$ cat config.mk
export PLATFORM = asap7
export DESIGN_NAME = riscv_commit_stage
export DESIGN_NICKNAME = d
export VERILOG_FILES = /design/src/rtl/riscv_commit_stage.sv
export SDC_FILE = /design/constraint.sdc
export NUM_CORES = 2
export LEC_CHECK = 0
export BUFFER_PORTS_ARGS = -buffer_cell BUFx2_ASAP7_75t_R
export CAP_MARGIN = 40
export CORE_MARGIN = 1
export CORE_UTILIZATION = 40
export CORNER = WC
export CTS_BUF_LIST = BUFx8_ASAP7_75t_R
export DETAILED_ROUTE_END_ITERATION = 8
export HOLD_SLACK_MARGIN = 12.0
export PLACE_DENSITY = 0.59
export SKIP_CTS_REPAIR_TIMING = 1
export SKIP_LAST_GASP = 1
export SYNTH_ARGS = -nofsm -noshare
export SYNTH_HDL_FRONTEND = slang
export SYNTH_SLANG_ARGS = --single-unit
$ cat constraint.sdc
# times in ps, capacitances in fF
create_clock -name clk -period 870 [get_ports clk]
set_input_delay 87 -clock clk [delete_from_list [all_inputs] [get_ports clk]]
set_output_delay 87 -clock clk [all_outputs]
set_load 0.5 [all_outputs]
$ cat src/rtl/riscv_commit_stage.sv
// riscv_commit_stage
//   Final pipeline stage. Write-back results are queued in a small skid FIFO. The FIFO
//   drains one entry per cycle into the 32 x XLEN integer register file. The single
//   RF write port is shared with a debug port, and a debug write wins over the drain.
//   Each read port returns the youngest pending FIFO entry for its register when one
//   exists, otherwise the RF value. x0 always reads as zero.
//
//   Handshake: a result is accepted at a rising edge when wb_valid && wb_ready.
//   wb_ready is a flop (= FIFO not full next cycle), so nothing combinational feeds
//   it from the inputs. No push happens while full, even if a pop happens in the
//   same cycle. The producer may hold wb_valid high while wb_ready is low.
//
// Ports
//   clk, rst                          clock, synchronous active-high reset
//   wb_valid/wb_ready/wb_data/wb_rd_addr   write-back result input
//   dbg_wr_en/dbg_wr_addr/dbg_wr_data      debug RF write (stalls the drain)
//   rs1_addr/rs1_data, rs2_addr/rs2_data   combinational read ports
//   retire_count                      number of entries drained since reset (wraps)
//   commit_valid/commit_rd_addr/commit_data  registered trace of each drained entry
//                                     (present only with RISCV_COMMIT_TRACE_EN defined)
//
// Configuration macro: RISCV_COMMIT_TRACE_EN
module riscv_commit_stage #(
  parameter int XLEN       = 32,
  parameter int FIFO_DEPTH = 2,
  parameter int CNT_W      = 64
) (
  input  logic             clk,
  input  logic             rst,
  input  logic             wb_valid,
  output logic             wb_ready,
  input  logic [XLEN-1:0]  wb_data,
  input  logic [4:0]       wb_rd_addr,
  input  logic             dbg_wr_en,
  input  logic [4:0]       dbg_wr_addr,
  input  logic [XLEN-1:0]  dbg_wr_data,
  input  logic [4:0]       rs1_addr,
  input  logic [4:0]       rs2_addr,
  output logic [XLEN-1:0]  rs1_data,
  output logic [XLEN-1:0]  rs2_data,
  output logic [CNT_W-1:0] retire_count
`ifdef RISCV_COMMIT_TRACE_EN
  ,
  output logic             commit_valid,
  output logic [4:0]       commit_rd_addr,
  output logic [XLEN-1:0]  commit_data
`endif
);

  localparam int PTR_W = $clog2(FIFO_DEPTH);
  localparam int LVL_W = PTR_W + 1;

  // FIFO storage and RF contents are never reset; only the pointers and level are.
  logic [XLEN-1:0]  fifo_data_q [FIFO_DEPTH];
  logic [4:0]       fifo_rd_q   [FIFO_DEPTH];
  logic [XLEN-1:0]  rf_q        [32];

  logic [PTR_W-1:0] head_q, head_d;
  logic [PTR_W-1:0] tail_q, tail_d;
  logic [LVL_W-1:0] level_q, level_d;
  logic             wb_ready_q, wb_ready_d;
  logic [CNT_W-1:0] retire_count_q, retire_count_d;

  logic             push;
  logic             pop;
  logic             rf_we;
  logic [4:0]       rf_waddr;
  logic [XLEN-1:0]  rf_wdata;

  always_comb begin
    push = wb_valid && wb_ready_q;
    // Reset discards pending entries, so nothing drains while rst is high.
    pop  = !rst && (level_q != '0) && !dbg_wr_en;

    head_d         = head_q + PTR_W'(pop);
    tail_d         = tail_q + PTR_W'(push);
    level_d        = level_q + LVL_W'(push) - LVL_W'(pop);
    wb_ready_d     = (level_d != LVL_W'(FIFO_DEPTH));
    retire_count_d = retire_count_q + CNT_W'(pop);

    // Debug owns the write port when it asks for it, and the drain is stalled.
    if (dbg_wr_en) begin
      rf_we    = (dbg_wr_addr != 5'd0);
      rf_waddr = dbg_wr_addr;
      rf_wdata = dbg_wr_data;
    end else begin
      rf_we    = pop && (fifo_rd_q[head_q] != 5'd0);
      rf_waddr = fifo_rd_q[head_q];
      rf_wdata = fifo_data_q[head_q];
    end
  end

  always_ff @(posedge clk) begin
    if (rst) begin
      head_q         <= '0;
      tail_q         <= '0;
      level_q        <= '0;
      wb_ready_q     <= 1'b0;
      retire_count_q <= '0;
    end else begin
      head_q         <= head_d;
      tail_q         <= tail_d;
      level_q        <= level_d;
      wb_ready_q     <= wb_ready_d;
      retire_count_q <= retire_count_d;
    end
  end

  always_ff @(posedge clk) begin
    if (push && !rst) begin
      fifo_data_q[tail_q] <= wb_data;
      fifo_rd_q[tail_q]   <= wb_rd_addr;
    end
    if (rf_we) begin
      rf_q[rf_waddr] <= rf_wdata;
    end
  end

  // Scan the FIFO from oldest to youngest. The last match is the youngest and wins.
  function automatic logic [XLEN-1:0] read_port(input logic [4:0] addr);
    logic [XLEN-1:0]  r;
    logic [PTR_W-1:0] idx;
    r = rf_q[addr];
    for (int i = 0; i < FIFO_DEPTH; i++) begin
      idx = head_q + PTR_W'(i);
      if ((LVL_W'(i) < level_q) && (fifo_rd_q[idx] == addr)) begin
        r = fifo_data_q[idx];
      end
    end
    if (addr == 5'd0) begin
      r = '0;
    end
    return r;
  endfunction

  always_comb rs1_data = read_port(rs1_addr);
  always_comb rs2_data = read_port(rs2_addr);

  assign wb_ready     = wb_ready_q;
  assign retire_count = retire_count_q;

`ifdef RISCV_COMMIT_TRACE_EN
  logic            commit_valid_q, commit_valid_d;
  logic [4:0]      commit_rd_q, commit_rd_d;
  logic [XLEN-1:0] commit_data_q, commit_data_d;

  always_comb begin
    commit_valid_d = pop;
    commit_rd_d    = pop ? fifo_rd_q[head_q]   : commit_rd_q;
    commit_data_d  = pop ? fifo_data_q[head_q] : commit_data_q;
  end

  always_ff @(posedge clk) begin
    if (rst) begin
      commit_valid_q <= 1'b0;
      commit_rd_q    <= '0;
      commit_data_q  <= '0;
    end else begin
      commit_valid_q <= commit_valid_d;
      commit_rd_q    <= commit_rd_d;
      commit_data_q  <= commit_data_d;
    end
  end

  assign commit_valid   = commit_valid_q;
  assign commit_rd_addr = commit_rd_q;
  assign commit_data    = commit_data_q;
`endif

endmodule

== Word-level counts from Yosys, hierarchy flattened ==
Memories as Yosys holds them, arrays and structs flattened. A register that Yosys moved wholly into a read port is not among the register bits.
Index checks and enable logic that the tools add are counted.

* Register bits after elaboration: 69
* Memory bits (writable): 1,098
* Input port bits: 88
* Output and inout bits: 129
* Word-level logic and storage cells: 52
* Memories: 3

{| class="wikitable"
|+ Memory list
! name !! words !! width !! read ports !! clocked after Yosys merged registers in !! write ports !! line !! text
|-
| rf_q || 32 || 32 || 2 || 0 || 1 || 56 || <nowiki>logic [XLEN-1:0] rf_q [32];</nowiki>
|-
| fifo_data_q || 2 || 32 || 2 || 1 || 1 || 54 || <nowiki>logic [XLEN-1:0] fifo_data_q [FIFO_DEPTH];</nowiki>
|-
| fifo_rd_q || 2 || 5 || 2 || 1 || 1 || 55 || <nowiki>logic [4:0] fifo_rd_q [FIFO_DEPTH];</nowiki>
|}

* Add/sub/neg operators: 6
* $lt $le $gt $ge: 2
* Eq/ne operators: 5
* Mux-type cells: 15
* Reduce and logical (&&, ||, !) cells: 16

{| class="wikitable"
|+ Operators with widths
! cell !! number
|-
| $mux W32 || 7
|-
| $add A64 B1 Y64 || 1
|-
| $eq A5 B5 Y1 || 4
|-
| $logic_not A5 Y1 || 2
|-
| $reduce_bool A5 Y1 || 2
|-
| $logic_and A1 B1 Y1 || 9
|-
| $mux W1 || 7
|-
| $mux W5 || 1
|-
| $lt A1 B2 Y1 const A || 2
|-
| $add A1 B1 Y1 || 2
|-
| $add A2 B1 Y2 || 1
|-
| $logic_not A1 Y1 || 2
|-
| $ne A2 B2 Y1 const B || 1
|-
| $reduce_bool A2 Y1 || 1
|-
| $sub A2 B1 Y2 || 1
|-
| $add A1 B1 Y1 const B || 1
|}

== Longest topological paths before layout ==
* Depth in word-level cells: 7
* Mapped depth: 12
* Depth with buffers taken out: 7

== Least setup slack after synthesis ==
Ideal clock, no wire load.

* Kind: reg-to-output
* From: register head_q
* To: output port rs2_data[10]
* Arrival: 563.0 ps
* Data required time: 783.0 ps
* Setup slack: 220.0 ps
* Cell stages (with the launch flop): 11
* Buffers on the path: 3
* Path through: DFFHQNx1 > INVx1 > BUFx2 > AO21x1 > XNOR2x2 > AND4x1 > NAND3x1 > BUFx2 > OAI21x1 > OA211x2 > BUFx2

* Word-level cells in the longest chain between the ends: 6
* Elaborated cells on any way between the ends: 7
* Those cells by class: add/sub: 1; eq/ne: 1; mux: 2; reduce/logical: 1; memory: 2

{| class="wikitable"
|+ RTL lines
! element !! line !! text
|-
| from (decl) || 58 || <nowiki>logic [PTR_W-1:0] head_q, head_d;</nowiki>
|-
| from (signal assigned) || 95 || <nowiki>head_q <= '0;</nowiki>
|-
| from (signal assigned) || 101 || <nowiki>head_q <= head_d;</nowiki>
|-
| $add A1 B1 Y1 (*) || 125 || <nowiki>idx = head_q + PTR_W'(i);</nowiki>
|-
| $mem_v2 Z2 W5 || -- ||
|-
| $eq A5 B5 Y1 || 126 || <nowiki>if ((LVL_W'(i) < level_q) && (fifo_rd_q[idx] == addr)) begin</nowiki>
|-
| $logic_and A1 B1 Y1 || 126 ||
|-
| $mux W32 (*) || 126 ||
|-
| $mux W32 (*) || 130 || <nowiki>if (addr == 5'd0) begin</nowiki>
|-
| to (decl) || 40 || <nowiki>output logic [XLEN-1:0] rs2_data,</nowiki>
|}

Every way passes the cells marked *; elsewhere a longest branch is shown, timed or not.

== Worst setup path after layout ==
* From: register head_q
* To: output port rs1_data[13]

* Word-level cells in the longest chain between the ends: 6
* Elaborated cells on any way between the ends: 7
* Those cells by class: add/sub: 1; eq/ne: 1; mux: 2; reduce/logical: 1; memory: 2

{| class="wikitable"
|+ RTL lines
! element !! line !! text
|-
| $add A1 B1 Y1 (*) || 125 ||
|-
| $mem_v2 Z2 W5 || -- ||
|-
| $eq A5 B5 Y1 || 126 ||
|-
| $logic_and A1 B1 Y1 || 126 ||
|-
| $mux W32 (*) || 126 ||
|-
| $mux W32 (*) || 130 ||
|-
| to (decl) || 39 || <nowiki>output logic [XLEN-1:0] rs1_data,</nowiki>
|}

Marks and branches as above.

==> impl_metrics.tcl <==
set metrics [dict create \
    cp_slowest_cell "DFFHQNx2" \
    placed_area_um2 967 \
    min_from "dbg_wr_en" \
    whs_endpoint "level_q[1]" \
    drive_above_1_share 0.399 \
    ff2ff_setup_slack_ps 71 \
    critPathBufInv 3 \
    outcome "completed" \
    cts_inserted_buffers 150 \
    fin_ws_ps 9.52 \
    tightest_slew_ps 317 \
    drv_slew 0 \
    diodes 0 \
    synth_common_cells "1225 x NAND2x1, 1135 x DFFHQNx1, 1100 x OA21x2" \
    routabilityCongestion 0.612 \
    cts-root-buf "BUFx8" \
    grt_remaining_overflow 0 \
    initialDrtViolationCount 2006 \
    r2r_cells 10 \
    finalSetupTns_ps 0 \
    antenna_left 0 \
    dr.pass1.iters 5 \
    cap_violations 0 \
    yosysMostFrequentCell "NAND2x1" \
    grt_max_degree 85 \
    critPathMaxFanout 16 \
    crit_family "compound AO/OA/AOI/OAI gates" \
    finalCritPeriodShare 0.989 \
    core_um2 2420 \
    placed_cells 8219 \
    pwr-share-comb 0.397 \
    pre_cts_ws_ps 57.6 \
    endpoint_kind "output pin" \
    io_pins 217 \
    hold_viol_final 0 \
    ys_seq_area_frac 0.340 \
    drt_wl_total_mm 33.8 \
    ir_worst_vdd_mv 2.09 \
    cp_cell_sequence "BUFx6f > AND2x2 > AO21x2 > XNOR2x2 > OR3x1 > OR3x2 > BUFx16f > OA211x2 > OA211x2 > BUFx2" \
    nNetsFinal 8176 \
    crit_top_cell "OA211x2" \
    p_leak_nw 11900 \
    wire_per_inst_um 3.90 \
    numClockSinks 1135 \
    die_area_um2 2630 \
    cp-start-kind "register" \
    critPathArrivalTime_ps 773 \
    clk_latency_ps 164 \
    worst_hold_path_type "input pin to register" \
    share_clk_of_total_power 0.170 \
    drc 0 \
    maxSlewHeadroom 0.00869 \
    power_density_nw_per_um2 6060 \
    fin_util 0.421 \
    worstSetupPathType "register to output pin" \
    finalSetupViolCount 0 \
    swShare 0.306 \
    clk_pin_slew_ps 25 \
    globalRouteTotalUtil 0.148 \
    via_per_inst 9.45 \
    syn_nets 8200 \
    stdcell_count 8653 \
    rsz0062_at_grt "true" \
    pwr-share-seq 0.434 \
    start_util 0.402 \
    netlist_top_cells_area "DFFHQNx1 34%, OA21x2 12%, NAND2x1 11%, AO21x1 9.3%, OA211x2 7.3%" \
    die_x_um 51.3 \
    reg2reg_to "rf_q[28][2]" \
    fin_skew_ps 15.3 \
    synth_top_area_share 0.340 \
    startpoint "head_q" \
    synth_top_area_cell "DFFHQNx1" \
    fp-row-count 182 \
    hold-path-cell-count 3 \
    vias 81800 \
    synth_cell_types 37 \
    p_int_mw 4.27 \
    cp.required_ps 783 \
    crit_path_max_incr_delay_ps 100 \
    grt_pass1_vias 67400 \
    design_area_um2 1020 \
    yosysWarnings 2 \
    fmax_ghz 1.16 \
    syn_inst 8112 \
    cts_tree "built" \
    netlist_area_um2 972 \
    cts_buffer_depth 3 \
    ys_ff_latch 1135 \
    place_hpwl_mm 21.3 \
    p_sw_mw 1.89 \
    grt_pass1_wl_mm 46.0 \
    reg2reg_from "head_q" \
    synth_flop_cell "DFFHQNx1" \
    h-tree-depth 4 \
    ys_async_sr_fraction 0 \
    avgSynthCellArea_um2 0.120 \
    portBuffers 216 \
    die_h_um 51.3 \
    area_growth_pct 4.71 \
    min_period_ps 860 \
]
placed cells by master (no fill, tap or decap), types with 129 or more instances in the layout:
cell	synthesis	final
AND2x2	533	532
AO21x1	1035	1030
AOI22x1	129	129
BUFx2	852	524
BUFx8	0	187
DFFHQNx1	1135	1134
INVx1	502	548
NAND2x1	1225	1224
NOR2x1	161	161
OA211x2	607	607
OA21x2	1100	1100
OR3x1	239	237
tightest hold or removal path: cells and delay by family:
family                 cells  cell delay, ps
AO/OA/AOI/OAI              1              28
buffers and inverters      1              56
AND/OR/NAND/NOR            1              34
worst max path at each step:
stage / slack, ps / end / cells after the start
global route: -16 / rs1_data[11] / 10
finish: 10 / rs1_data[13] / 10
global placement: 61 / rs1_data[27] / 9
CTS: -135 / rs1_data[27] / 9
detailed placement: 58 / rs1_data[27] / 9
floorplan: 220 / rs2_data[10] / 10
sequential cells by signal (all words and copies together), names as in the netlist:
signal / cells
retire_count: 64
level_q: 2
fifo_rd_q: 10
rf_q: 992
wb_ready: 1
fifo_data_q: 64
head_q: 1
tail_q: 1
metal layers:
metal  global-route usage  wire length, um
M7                      0                0
M6                0.00166               41
M5                 0.0392             1390
M4                 0.0481             4700
M3                  0.291            15700
M2                  0.343            11900
logic make-up (layout without fill, tap and decap cells):
kind of cell           count (synthesis)  after routing  synth area share
AO/OA/AOI/OAI                       3206           3206             0.351
AND/OR/NAND/NOR                     2356           2356             0.214
buffers and inverters               1386           1471            0.0895
flip-flops                          1135           1135             0.340
XOR/XNOR                              29             29           0.00478
through the flow:
stage               power (mW)  hold slack (ps)
floorplan                 4.82             80.3
global placement          5.09             84.5
detailed placement        5.10             85.2
CTS                       6.11            -63.3
global route              6.34             17.6
finish                    6.17             28.9
power by group through the flow:
| stage | clock network (mW) | logic, mW | registers [mW] |
|---|---|---|---|
| 6_report | 1.05 | 2.45 | 2.68 |
| 3_5_place_dp | 0 | 2.39 | 2.71 |
| 3_3_place_gp | 0 | 2.38 | 2.71 |
| 2_1_floorplan | 0 | 2.16 | 2.66 |
| 5_1_grt | 1.09 | 2.55 | 2.71 |
| 4_1_cts | 1.04 | 2.40 | 2.67 |
final cells by class:
type / count / area [um^2]
fillers: 11800 / 1400
flip-flops and latches: 1135 / 331
clock inverters: 78 / 4.24
well taps: 456 / 13.3
clock buffers: 183 / 32.0
inverters: 502 / 22.3
multi-input cells: 5591 / 555
repair buffers: 708 / 60.5
Power figures use the tool's default switching activity.
